--- config.mk ---
export PLATFORM = ihp-sg13g2
export DESIGN_NAME = uart_rx_cmd_collector
export DESIGN_NICKNAME = d
export VERILOG_FILES = /design/src/rtl/uart_rx_cmd_collector_pkg.sv /design/src/rtl/uart_rx_cmd_collector_byte.sv /design/src/rtl/uart_rx_cmd_collector.sv
export SDC_FILE = /design/constraint.sdc
export NUM_CORES = 1
export LEC_CHECK = 0
export ABC_AREA = 0
export BUFFER_PORTS_ARGS = -buffer_cell sg13g2_buf_4
export CAP_MARGIN = 20
export CORE_UTILIZATION = 40
export DETAILED_ROUTE_END_ITERATION = 16
export PLACE_DENSITY = 0.55
export SYNTH_ARGS = -nofsm -noshare
export SYNTH_HDL_FRONTEND = slang
export SYNTH_SLANG_ARGS = --single-unit
export TNS_END_PERCENT = 20
--- constraint.sdc ---
create_clock -name clk -period 5.9 [get_ports clk]
set_clock_uncertainty 0.05 [all_clocks]
set_input_delay 0.295 -clock clk [delete_from_list [all_inputs] [get_ports clk]]
set_output_delay 0.295 -clock clk [all_outputs]
set_load 0.02 [all_outputs]
--- src/rtl/uart_rx_cmd_collector_pkg.sv ---
// Shared definitions for the Bluetooth UART receive path: bit-FSM states, default widths and
// the idle line level.
package uart_rx_cmd_collector_pkg;

  localparam int unsigned DefCntW     = 10;
  localparam int unsigned DefMaxBytes = 4;
  localparam int unsigned LenW        = 3;
  localparam logic        LineIdle    = 1'b1;

  typedef enum logic [1:0] {
    StIdle,
    StStart,
    StData,
    StStop
  } rx_state_e;

endpackage

--- src/rtl/uart_rx_cmd_collector_byte.sv ---
// UART byte receiver: 2-flop synchroniser, start-edge detect and the start/data/stop bit FSM.
// bit_tick also free-runs at the live bit rate while idle so the packet spacing timer can use it.
module uart_rx_cmd_collector_byte
  import uart_rx_cmd_collector_pkg::*;
#(
  parameter int unsigned CNT_W = DefCntW
) (
  input  logic             clk,
  input  logic             resetn,
  input  logic             rx_line,
  input  logic             link_up,
  input  logic [CNT_W-1:0] uart_cpd,
  output logic             byte_valid,
  output logic [7:0]       byte_data,
  output logic             byte_ferr,
  output logic             busy,
  output logic             bit_tick
);

  logic             sync1_q, sync2_q, prev_q;
  logic             fall_edge;
  logic [CNT_W-1:0] cpd_live;
  logic             half_end, bit_end;

  rx_state_e        state_q, state_d;
  logic [CNT_W-1:0] timer_q, timer_d;
  logic [CNT_W-1:0] cpd_q, cpd_d;
  logic [2:0]       bit_cnt_q, bit_cnt_d;
  logic [7:0]       shift_q, shift_d;

  assign cpd_live  = (uart_cpd < CNT_W'(2)) ? CNT_W'(2) : uart_cpd;
  assign fall_edge = prev_q & ~sync2_q;
  assign half_end  = timer_q >= ((cpd_q >> 1) - CNT_W'(1));
  assign bit_end   = timer_q >= (cpd_q - CNT_W'(1));

  assign busy      = (state_q != StIdle);
  assign byte_data = shift_q;

  always_ff @(posedge clk or negedge resetn) begin
    if (!resetn) begin
      sync1_q   <= LineIdle;
      sync2_q   <= LineIdle;
      prev_q    <= LineIdle;
      state_q   <= StIdle;
      timer_q   <= '0;
      cpd_q     <= CNT_W'(2);
      bit_cnt_q <= '0;
      shift_q   <= '0;
    end else begin
      sync1_q   <= rx_line;
      sync2_q   <= sync1_q;
      prev_q    <= sync2_q;
      state_q   <= state_d;
      timer_q   <= timer_d;
      cpd_q     <= cpd_d;
      bit_cnt_q <= bit_cnt_d;
      shift_q   <= shift_d;
    end
  end

  always_comb begin
    state_d    = state_q;
    timer_d    = timer_q + CNT_W'(1);
    cpd_d      = cpd_q;
    bit_cnt_d  = bit_cnt_q;
    shift_d    = shift_q;
    byte_valid = 1'b0;
    byte_ferr  = 1'b0;
    bit_tick   = 1'b0;

    unique case (state_q)
      StIdle: begin
        if (timer_q >= (cpd_live - CNT_W'(1))) begin
          bit_tick = 1'b1;
          timer_d  = '0;
        end
        // Bit period is frozen here so a mid-byte uart_cpd change waits for the next start bit.
        if (fall_edge) begin
          state_d = StStart;
          timer_d = '0;
          cpd_d   = cpd_live;
        end
      end
      StStart: begin
        if (half_end) begin
          bit_tick  = 1'b1;
          timer_d   = '0;
          bit_cnt_d = '0;
          state_d   = (sync2_q == LineIdle) ? StIdle : StData;
        end
      end
      StData: begin
        if (bit_end) begin
          bit_tick  = 1'b1;
          timer_d   = '0;
          shift_d   = {sync2_q, shift_q[7:1]};
          bit_cnt_d = bit_cnt_q + 3'd1;
          if (bit_cnt_q == 3'd7) state_d = StStop;
        end
      end
      StStop: begin
        if (bit_end) begin
          bit_tick   = 1'b1;
          timer_d    = '0;
          state_d    = StIdle;
          byte_valid = (sync2_q == LineIdle);
          byte_ferr  = (sync2_q != LineIdle);
        end
      end
    endcase

    if (!link_up) begin
      state_d    = StIdle;
      byte_valid = 1'b0;
      byte_ferr  = 1'b0;
    end
  end

endmodule

--- src/rtl/uart_rx_cmd_collector.sv ---
// Bluetooth UART receive command collector: groups received bytes into packets closed either by
// reaching MAX_BYTES or by an idle gap of uart_byte_spacing_limit bit periods.
module uart_rx_cmd_collector
  import uart_rx_cmd_collector_pkg::*;
#(
  parameter int unsigned MAX_BYTES = DefMaxBytes,
  parameter int unsigned CNT_W     = DefCntW
) (
  input  logic                   clk,
  input  logic                   resetn,
  input  logic                   rx_line,
  input  logic                   link_up,
  input  logic [CNT_W-1:0]       uart_cpd,
  input  logic [CNT_W-1:0]       uart_byte_spacing_limit,
  output logic                   cmd_valid,
  output logic [MAX_BYTES*8-1:0] cmd_data,
  output logic [LenW-1:0]        cmd_len,
  output logic                   frame_err,
  output logic                   rx_busy
);

  localparam logic [LenW-1:0] LastIdx = LenW'(MAX_BYTES - 1);

  logic       byte_valid, byte_ferr, busy, bit_tick;
  logic [7:0] byte_data;

  logic [LenW-1:0]        count_q, count_d;
  logic [MAX_BYTES*8-1:0] slots_q, slots_d;
  logic [CNT_W-1:0]       spacing_q, spacing_d;
  logic                   close;
  logic [LenW-1:0]        close_len;
  logic [MAX_BYTES*8-1:0] close_data;
  logic                   ferr_d;

  logic                   cmd_valid_q;
  logic [MAX_BYTES*8-1:0] cmd_data_q;
  logic [LenW-1:0]        cmd_len_q;
  logic                   frame_err_q;

  uart_rx_cmd_collector_byte #(
    .CNT_W(CNT_W)
  ) u_rx_byte (
    .clk       (clk),
    .resetn    (resetn),
    .rx_line   (rx_line),
    .link_up   (link_up),
    .uart_cpd  (uart_cpd),
    .byte_valid(byte_valid),
    .byte_data (byte_data),
    .byte_ferr (byte_ferr),
    .busy      (busy),
    .bit_tick  (bit_tick)
  );

  always_comb begin
    count_d    = count_q;
    slots_d    = slots_q;
    spacing_d  = spacing_q;
    close      = 1'b0;
    close_len  = count_q;
    close_data = slots_q;
    ferr_d     = 1'b0;

    if (busy || count_q == '0) begin
      spacing_d = '0;
    end else if (bit_tick && spacing_q != '1) begin
      spacing_d = spacing_q + CNT_W'(1);
    end

    if (!link_up) begin
      count_d   = '0;
      slots_d   = '0;
      spacing_d = '0;
    end else if (byte_ferr) begin
      count_d = '0;
      slots_d = '0;
      ferr_d  = 1'b1;
    end else if (byte_valid) begin
      for (int i = 0; i < MAX_BYTES; i++) begin
        if (count_q == LenW'(i)) slots_d[i*8 +: 8] = byte_data;
      end
      spacing_d = '0;
      if (count_q == LastIdx) begin
        close      = 1'b1;
        close_len  = count_q + LenW'(1);
        close_data = slots_d;
        count_d    = '0;
        slots_d    = '0;
      end else begin
        count_d = count_q + LenW'(1);
      end
    end else if (!busy && count_q != '0 && spacing_q >= uart_byte_spacing_limit) begin
      // busy is still low on the start-edge cycle, so a simultaneous edge loses to the close.
      close     = 1'b1;
      count_d   = '0;
      slots_d   = '0;
      spacing_d = '0;
    end
  end

  always_ff @(posedge clk or negedge resetn) begin
    if (!resetn) begin
      count_q     <= '0;
      slots_q     <= '0;
      spacing_q   <= '0;
      cmd_valid_q <= 1'b0;
      cmd_data_q  <= '0;
      cmd_len_q   <= '0;
      frame_err_q <= 1'b0;
    end else begin
      count_q     <= count_d;
      slots_q     <= slots_d;
      spacing_q   <= spacing_d;
      cmd_valid_q <= close;
      frame_err_q <= ferr_d;
      if (close) begin
        cmd_data_q <= close_data;
        cmd_len_q  <= close_len;
      end
    end
  end

  assign cmd_valid = cmd_valid_q;
  assign cmd_data  = cmd_data_q;
  assign cmd_len   = cmd_len_q;
  assign frame_err = frame_err_q;
  assign rx_busy   = busy;

endmodule
==> results.json, run 1 <==
{
  "worstHoldPathType": "in2reg",
  "setup_slack_ps": 3110,
  "avgViaCountPerCell": 6.37,
  "insertedDiodeCount": 0,
  "ys_seq_area_frac": 0.481,
  "grt_pass1_vias": 5627,
  "clock_latency_ps": 360,
  "cts_setup_buffers": 0,
  "r2r_cells": 13,
  "cts_max_path_buffers": 3,
  "synthesis.nets": 761,
  "gr-usage-metal4": 0,
  "place_inst": 793,
  "drv_fanout": 1,
  "gp_congestion": 0.492,
  "rsz0062_at_grt": "no",
  "place_hpwl_mm": 16.8,
  "violations": "max-fanout violations",
  "cp_common_cell": "buf_1",
  "status": "complete, but fails checks",
  "synthToLayoutAreaGrowth_pct": 18.4,
  "numPortBuffers": 61,
  "critical_path.max_fanout": 8,
  "antenna_found_initial": 0,
  "whs_endpoint": "frame_err",
  "syn_inst": 737,
  "fin_crit_ps": 2790,
  "core_um2": 29400,
  "layout-drive-gt1-share": 0.147,
  "postSynthAreaPerCell_um2": 16.3,
  "cts.sinks": 118,
  "post-place-ws_ps": 3060,
  "final_common_cell": "dfrbpq_1",
  "die-area_um2": 43400,
  "crit_required_ps": 6100,
  "cts_made_buffers": 49,
  "die_h_um": 208,
  "fmax_mhz": 359,
  "vias": 5435,
  "regArea_um2": 5780,
  "slew_headroom": 0.803,
  "placed_area_um2": 12700,
  "htree_levels": 5,
  "wl_mm": 22.2,
  "startpoint_type": "flop",
  "fillers": 1701,
  "crit_path_max_incr_delay_ps": 270,
  "fin_util": 0.484,
  "finalHoldViolations": 0,
  "timing.critical_path.buf_inv": 4,
  "maxCapViolCount": 0,
  "grt_use_metal3": 0.114,
  "leakagePower_nw": 1040,
  "min_from": "link_up",
  "timing.rr.end": "cmd_data[2]",
  "grt_start_max_net_pins": 17,
  "synthesis.area_um2": 12000,
  "grt-ovfl-total": 0,
  "critical_path.slowest_cell": "nand3_1",
  "cts_tree": "built",
  "wl_per_cell_um": 26.1,
  "grt_pass1_wl_mm": 35.9,
  "crit_type": "reg2reg",
  "busiest_layer": "Metal2",
  "route.detailed.drc": 0,
  "ys_warn_count": 1,
  "mostFrequentLayoutCells": "118 x dfrbpq_1, 77 x o21ai_1, 73 x nand2_1, 68 x inv_1, 61 x buf_4",
  "hold-path-cell-count": 2,
  "worst_pin_slew_ps": 493,
  "antenna_left": 0,
  "finalSetupViolCount": 0,
  "fin_crit_sh": 0.472,
  "multi_input_area_um2": 5350,
  "ys.flop_type": "dfrbpq_1",
  "fp-row-count": 45,
  "fin_nets": 869,
  "reg2reg_from": "u_rx_byte.cpd_q[3]",
  "path_clk_slew_ps": 30,
  "vdd_drop_max_v": 0.00237,
  "cts-root-buf": "buf_8",
  "arrival_ps": 2980,
  "grt_use_total": 0.0704,
  "end_kind": "flop",
  "rrSetupSlack_ps": 3110,
  "worstPathCellList": "buf_1, inv_2, and4_1, nand3_1, a221oi_1, nor4_2, o21ai_1, nand3_1, or2_1, a21o_1, buf_1, buf_1, mux2_1",
  "die_x_um": 208,
  "ios": 62,
  "setup_tns_ps": 0,
  "initial_core_util": 0.409,
  "ys_ff_latch": 118,
  "taps": 0,
  "drv_slew": 0,
  "power.density_nw_per_um2": 173,
  "crit_family": "simple AND/OR/NAND/NOR gates",
  "layout.cells.non_filler": 853,
  "final_area_um2": 14200,
  "first_pass_iters": 6,
  "drt_iter0_markers": 316,
  "gr-usage-metal2": 0.174,
  "ys_types": 38
}
where the power goes:
| group | total, mW | switching (mW) | internal, mW |
|---|---|---|---|
| clock | 1.12 | 0.315 | 0.807 |
| combinational | 0.196 | 0.117 | 0.0795 |
| sequential | 1.15 | 0.0276 | 1.12 |
timing repair:
item	in CTS	in global routing
resized for setup	0	0
hold endpoints to repair	1	0
hold buffers	1	0
cell families (layout without fill, tap and decap cells):
kind of cell,after synthesis,in the layout,share of synthesized area
AO/OA/AOI/OAI,153,153,0.129
XOR/XNOR,20,20,0.0241
multiplexers,55,55,0.0830
flip-flops,118,118,0.481
AND/OR/NAND/NOR,283,283,0.209
buffers and inverters,108,224,0.0740
metrics by stage:
stage | total power, mW | hold slack [ps]
floorplan | 1.30 | 134
global placement | 1.35 | 137
detailed placement | 1.35 | 138
CTS | 2.48 | 43.1
global route | 2.55 | 23.0
finish | 2.47 | 52.6
cell type report:
| type | count | share of cell area |
|---|---|---|
| flip-flops and latches | 118 | 0.406 |
| multi-input cells | 511 | 0.376 |
| clock buffers | 49 | 0.106 |
| repair buffers | 106 | 0.0858 |
| inverters | 59 | 0.0227 |
| clock inverters | 10 | 0.00382 |
metal layers:
metal	routed length, um	vias to the layer above
Metal5	0	-
Metal4	525	0
Metal3	9920	101
Metal2	11800	2472
Metal1	-	2862
synth_stat cells (3+ instances only):
| library cell | number | area share |
|---|---|---|
| inv_1 | 58 | 0.026 |
| nor2_2 | 3 | 0.0027 |
| buf_4 | 12 | 0.014 |
| nor2_1 | 49 | 0.030 |
| and4_1 | 3 | 0.0036 |
| or2_1 | 9 | 0.0068 |
| nand2b_1 | 16 | 0.012 |
| nor2b_1 | 22 | 0.017 |
| mux2_1 | 55 | 0.083 |
| a21oi_1 | 38 | 0.029 |
| or4_1 | 6 | 0.0072 |
| nand4_1 | 13 | 0.012 |
| nor4_1 | 11 | 0.010 |
| and3_1 | 5 | 0.0053 |
| and2_1 | 21 | 0.016 |
| buf_8 | 4 | 0.0078 |
| nor3_1 | 20 | 0.015 |
| nand3_1 | 22 | 0.017 |
| xnor2_1 | 16 | 0.019 |
| dfrbpq_1 | 118 | 0.48 |
| nand2_1 | 73 | 0.044 |
| a22oi_1 | 10 | 0.0090 |
| a221oi_1 | 17 | 0.021 |
| xor2_1 | 4 | 0.0048 |
| a21o_1 | 7 | 0.0074 |
| buf_2 | 11 | 0.0083 |
| o21ai_1 | 77 | 0.058 |
| buf_1 | 21 | 0.013 |
| a21oi_2 | 4 | 0.0048 |
sequential cells by signal, summed over array words and instances (netlist names), 2 cells and up:
signal and flops:
cmd_data 32, cmd_len 3, count_q 3, slots_q 32, spacing_q 10, u_rx_byte.bit_cnt_q 3, u_rx_byte.byte_data 8, u_rx_byte.cpd_q 10
u_rx_byte.state_q 2, u_rx_byte.timer_q 10
how the worst max path moves through the flow:
| stage | depth (start not counted) | startpoint | endpoint |
|---|---|---|---|
| 6_report | 13 | u_rx_byte.cpd_q[3] | cmd_data[2] |
| 5_1_grt | 13 | u_rx_byte.cpd_q[1] | cmd_data[2] |
| 4_1_cts | 13 | u_rx_byte.cpd_q[3] | cmd_data[2] |
| 3_5_place_dp | 13 | u_rx_byte.cpd_q[1] | cmd_data[1] |
| 3_3_place_gp | 13 | u_rx_byte.cpd_q[3] | cmd_data[1] |
| 2_1_floorplan | 12 | uart_cpd[7] | spacing_q[0] |
(Power assumes the default switching activity.)
==> run 2: changes to the inputs <==
ABC_AREA = 1   (was 0)
PLACE_DENSITY = 0.58   (was 0.55)
clock period = 2.5 ns   (was 5.9 ns; I/O delays follow)
==> run 2 against run 1 <==
  * Largest power group unchanged
  * Clock power grew 140%
  * The run still ends with max-fanout violations unresolved
  * Worst setup slack lost 2900 ps
  * Largest cell class unchanged
  * Critical path depth grew 8
  * Core utilization grew 3.1 points
  * Synthesized area shrank 4.3%
  * Global-route usage grew 0.17 points
  * Design area grew 1.6%
  * Non-clock buffer count grew 47
==> results.json, run 2 <==
{
  "grt_start_max_net_pins": 17,
  "cts_tree": "built",
  "startpoint_type": "flop",
  "first_pass_iters": 4,
  "mostFrequentLayoutCells": "194 x nand2_1, 117 x dfrbpq_1, 100 x inv_1, 85 x nand3_1, 83 x o21ai_1",
  "drv_fanout": 1,
  "critical_path.max_fanout": 8,
  "layout.cells.non_filler": 991,
  "grt_use_total": 0.0721,
  "swShare": 0.202,
  "timing.rr.end": "slots_q[1]",
  "wl_per_cell_um": 22.1,
  "cts-root-buf": "buf_8",
  "synth.top_cells.by_count": "195 x nand2_1, 118 x dfrbpq_1, 90 x inv_1, 85 x nand3_1, 83 x o21ai_1",
  "taps": 0,
  "fin_crit_ps": 2320,
  "numPortBuffers": 61,
  "crit_type": "reg2reg",
  "synthesis.nets": 836,
  "initial_core_util": 0.410,
  "antenna_left": 0,
  "ys_ff_latch": 118,
  "htree_levels": 5,
  "crit_required_ps": 2680,
  "post-place-ws_ps": 89.2,
  "fin_crit_sh": 0.929,
  "final_common_cell": "nand2_1",
  "antenna_found_initial": 0,
  "layout-drive-gt1-share": 0.163,
  "finalSetupViolCount": 0,
  "violations": "max-fanout violations",
  "p_switching_mw": 1.25,
  "avgViaCountPerCell": 5.73,
  "cts_made_buffers": 49,
  "drv_slew": 0,
  "path_clk_slew_ps": 20,
  "finalHoldViolations": 0,
  "core_um2": 28100,
  "endpoint": "slots_q[1]",
  "grt_pass1_wl_mm": 35.6,
  "cts_max_path_buffers": 3,
  "clock_latency_ps": 370,
  "die_h_um": 205,
  "route.detailed.drc": 0,
  "fp-row-count": 44,
  "pwr-share-clk": 0.429,
  "drt_iter0_markers": 281,
  "worst_pin_slew_ps": 267,
  "maxCapViolCount": 0,
  "setup_slack_ps": 178,
  "ys_warn_count": 1,
  "pwr-share-seq": 0.459,
  "ios": 62,
  "ys_seq_area_frac": 0.502,
  "grt-ovfl-total": 0,
  "power.density_nw_per_um2": 428,
  "r2r_cells": 21,
  "arrival_ps": 2500,
  "status": "complete, but fails checks",
  "internal_power_mw": 4.94,
  "fin_nets": 1007,
  "cts.sinks": 118,
  "leakagePower_nw": 940,
  "yosys.area.top_type_share": 0.502,
  "grt_pass1_vias": 5974,
  "place_inst": 906,
  "post-synth-top-count-cell": "nand2_1",
  "rrSetupSlack_ps": 180,
  "reg2reg_from": "u_rx_byte.cpd_q[2]",
  "postSynthAreaPerCell_um2": 14.2,
  "vdd_drop_max_v": 0.0142,
  "synth_area_leaders": "dfrbpq_1 50%, nand2_1 12%, nand3_1 6.7%",
  "worstHoldPathType": "in2reg",
  "die-area_um2": 41900,
  "vias": 5678,
  "ys.flop_type": "dfrbpq_1",
  "synthToLayoutAreaGrowth_pct": 25.7,
  "die_x_um": 205,
  "wl_mm": 21.9,
  "syn_inst": 812,
  "insertedDiodeCount": 0,
  "end_kind": "flop",
  "synthesis.area_um2": 11500,
  "gp_congestion": 0.501,
  "yosysTopAreaCell": "dfrbpq_1",
  "ys_types": 28,
  "slew_headroom": 0.894,
  "fmax_mhz": 431,
  "startpoint": "u_rx_byte.cpd_q[2]",
  "combPwrFrac": 0.112,
  "place_hpwl_mm": 16.5
}
-- run 2: timing repair --
item                       in CTS  in global routing
setup endpoints to repair       0                 70
setup buffers                   0                 13
hold endpoints to repair       18                  0
hold buffers                   13                  0
gates resized for setup         0                 13
-- run 2: through the flow --
step	instance area (um^2)	hold WS (ps)	setup TNS, ps	power, mW	util
3_5_place_dp	12600	136	0	3.50	0.447
5_1_grt	14500	114	-5.06	6.44	0.515
3_3_place_gp	12600	135	0	3.48	0.447
4_1_cts	14300	76.2	0	6.19	0.510
2_1_floorplan	11500	126	0	3.32	-
6_report	14500	96.9	0	6.19	0.515
-- run 2: area by class of cell --
type,instances,area (um^2)
Fill cell,1655,13600
Sequential cell,118,5780
Multi-Input combinational cell,569,4900
Clock inverter,10,54.4
Timing Repair Buffer,153,1720
Inverter,92,508
Clock buffer,49,1500
-- run 2: worst max-delay path, cell delays in order (launching register included) --
cell and delay [ps]:
dfrbpq_1 190, inv_4 40, nand2_2 70, nor2_2 100, nand2_2 100, nor2_2 80, nand2_2 90, nor2_2 110
inv_1 60, nor2_2 90, inv_2 50, nor2_2 60, xnor2_1 110, a22oi_1 80, nand2_2 50, nand4_1 140
nor3_2 160, buf_2 130, buf_2 130, buf_2 140, nand3_1 90, o21ai_1 70
-- run 2: power by group through the flow --
| stage | clock (mW) | combinational [mW] | sequential, mW |
|---|---|---|---|
| floorplan | 0 | 0.503 | 2.81 |
| global placement | 0 | 0.626 | 2.86 |
| detailed placement | 0 | 0.644 | 2.86 |
| CTS | 2.69 | 0.660 | 2.84 |
| global route | 2.80 | 0.781 | 2.86 |
| finish | 2.65 | 0.690 | 2.84 |
-- run 2: worst min path at each step --
stage | startpoint | to | cells past startpoint
final | uart_byte_spacing_limit[9] | spacing_q[7] | 7
after global routing | uart_byte_spacing_limit[9] | spacing_q[7] | 7
after CTS | uart_byte_spacing_limit[9] | spacing_q[7] | 7
after detailed placement | u_rx_byte.sync1_q | u_rx_byte.sync2_q | 0
after global placement | u_rx_byte.sync1_q | u_rx_byte.sync2_q | 0
after floorplan | rx_line | u_rx_byte.sync1_q | 1
-- run 2: layer usage --
metal,vias up,share of wire,wire length [um],global-route usage
Metal1,3071,-,-,-
Metal2,2520,0.51,11300,0.170
Metal3,87,0.47,10200,0.123
Metal4,0,0.019,424,0.000212
Metal5,-,0,0,0
-- run 2: kinds of logic (layout without fill, tap and decap cells) --
family,Yosys count,after routing,synth area share
AND/OR/NAND/NOR,432,432,0.309
AO/OA/AOI/OAI,125,125,0.101
buffers and inverters,125,304,0.0728
flip-flops,118,118,0.502
XOR/XNOR,11,11,0.0139
multiplexers,1,1,0.00158
==> run 3: changes to the inputs <==
BUFFER_PORTS_ARGS = -buffer_cell sg13g2_buf_2   (was -buffer_cell sg13g2_buf_4)
==> run 3 against run 2 <==
  * The flow still finishes with violations (max-fanout violations)
  * Worst setup slack improved by 1.9 ps
  * Via count barely moved
  * Core utilization fell by 0.90 points
  * Sequential share of layout area rose by 0.71 points
  * Highest routed layer unchanged
==> results.json, run 3 (same netlist as run 2, synthesis figures left out) <==
{
  "cp_common_cell": "nor2_2",
  "first_pass_iters": 4,
  "place_hpwl_mm": 16.0,
  "power.density_nw_per_um2": 433,
  "timing.critical_path.buf_inv": 6,
  "critical_path.slowest_cell": "dfrbpq_1",
  "mostFrequentLayoutCells": "194 x nand2_1, 117 x dfrbpq_1, 100 x inv_1, 85 x nand3_1, 83 x o21ai_1",
  "finalSetupViolCount": 0,
  "antenna_left": 0,
  "wl_per_cell_um": 21.4,
  "ios": 62,
  "grt_pass1_wl_mm": 34.7,
  "drv_fanout": 1,
  "crit_path_max_incr_delay_ps": 190,
  "crit_family": "simple AND/OR/NAND/NOR gates",
  "antenna_found_initial": 0,
  "fillers": 1695,
  "grt-ovfl-total": 0,
  "cts_made_buffers": 49,
  "worstHoldPathType": "reg2reg",
  "post-place-ws_ps": 64.5,
  "cts_max_path_buffers": 3,
  "gr-usage-metal4": 0,
  "htree_levels": 5,
  "clock_latency_ps": 370,
  "vias": 5674,
  "grt_pass1_vias": 5922,
  "grt_use_total": 0.0704,
  "r2r_cells": 21,
  "maxCapViolCount": 0,
  "route.detailed.drc": 0,
  "worst_pin_slew_ps": 357,
  "wl_mm": 21.3,
  "crit_type": "reg2reg",
  "timing.rr.end": "slots_q[7]",
  "arrival_ps": 2510,
  "setup_tns_ps": 0,
  "grt_start_max_net_pins": 17,
  "hold-path-cell-count": 0,
  "synthToLayoutAreaGrowth_pct": 23.5,
  "final_common_cell": "nand2_1",
  "drt_iter0_markers": 204,
  "die-area_um2": 41900,
  "fp-row-count": 44,
  "busiest_layer": "Metal2",
  "total_power_mw": 6.16,
  "fin_nets": 1013,
  "core_um2": 28100,
  "fin_crit_ps": 2320,
  "rsz0062_at_grt": "yes",
  "status": "complete, but fails checks",
  "die_x_um": 205,
  "layout-drive-gt1-share": 0.163,
  "fin_crit_sh": 0.928,
  "reg2reg_from": "u_rx_byte.cpd_q[2]",
  "rrSetupSlack_ps": 180,
  "finalHoldViolations": 0,
  "worstPathCellList": "inv_4, nand2_2, nor2_2, nand2_2, nor2_2, nand2_2, nor2_2, inv_1, nor2_2, inv_2, nor2_2, xnor2_1, a22oi_1, nand2_2, nand4_1, nor3_2, buf_4, buf_2, buf_2, nand3_1, o21ai_1",
  "gp_congestion": 0.497,
  "crit_required_ps": 2690,
  "cts_tree": "built",
  "leakagePower_nw": 944,
  "slew_headroom": 0.858,
  "cts-root-buf": "buf_8",
  "fmax_mhz": 431,
  "insertedDiodeCount": 0,
  "vdd_drop_max_v": 0.00815,
  "whs_endpoint": "u_rx_byte.sync2_q",
  "end_kind": "flop",
  "drv_slew": 0,
  "cts.sinks": 118,
  "setup_slack_ps": 180,
  "grt_use_metal3": 0.126,
  "die_h_um": 205,
  "taps": 0,
  "startpoint_type": "flop",
  "numPortBuffers": 61,
  "avgViaCountPerCell": 5.69,
  "min_from": "u_rx_byte.sync1_q",
  "critical_path.max_fanout": 8,
  "path_clk_slew_ps": 20,
  "gr-usage-metal2": 0.159,
  "violations": "max-fanout violations",
  "initial_core_util": 0.410
}
run 3: repair_timing:
action | in CTS | in global routing
endpoints found under the hold margin | 18 | 0
endpoints found under the setup margin | 0 | 64
setup buffers | 0 | 18
hold buffers | 13 | 0
gates resized for setup | 0 | 20
run 3: area by class of cell:
class                      count  area [um^2]  area share
sequential                   118         5780       0.407
multi-input combinational    569         4900       0.345
clock buffer                  49         1500       0.106
timing repair buffer         159         1470       0.103
inverter                      92          508      0.0357
clock inverter                10         54.4     0.00383
run 3: how the worst max path moves through the flow:
| stage | start | endpoint | slack, ps | cells after the start |
|---|---|---|---|---|
| after floorplan | u_rx_byte.cpd_q[1] | cmd_data[27] | 390 | 23 |
| after global placement | u_rx_byte.cpd_q[1] | cmd_data[19] | 110 | 21 |
| after detailed placement | u_rx_byte.cpd_q[1] | slots_q[7] | 60 | 20 |
| after CTS | u_rx_byte.cpd_q[1] | cmd_data[17] | 40 | 20 |
| after global routing | u_rx_byte.cpd_q[2] | cmd_data[27] | -40 | 23 |
| final | u_rx_byte.cpd_q[2] | slots_q[7] | 180 | 21 |
run 3: per-layer routing:
layer | part of all wire | routed length (um) | vias up
Metal5 | 0 | 0 | -
Metal4 | 0.014 | 290 | 0
Metal3 | 0.49 | 10400 | 52
Metal2 | 0.50 | 10600 | 2544
Metal1 | - | - | 3078
run 3: worst reg2reg max path, delay by kind of cell (launching register included):
kind	cells	stage delay, ps
simple gates	12	1160
buf+inv	6	560
flops	1	190
compound gates	2	130
xor+xnor	1	110
run 3: where the power goes:
group | switching [mW] | internal (mW)
logic | 0.389 | 0.288
clock network | 0.739 | 1.90
registers | 0.102 | 2.74
run 3: stage by stage:
stage          utilization  cells  instance area [um^2]  hold WS, ps
2_1_floorplan            -    812                 11500          126
3_3_place_gp         0.435    907                 12200          135
3_5_place_dp         0.435    907                 12200          134
4_1_cts              0.498    979                 14000          130
5_1_grt              0.506    997                 14200          147
6_report             0.506    997                 14200          140
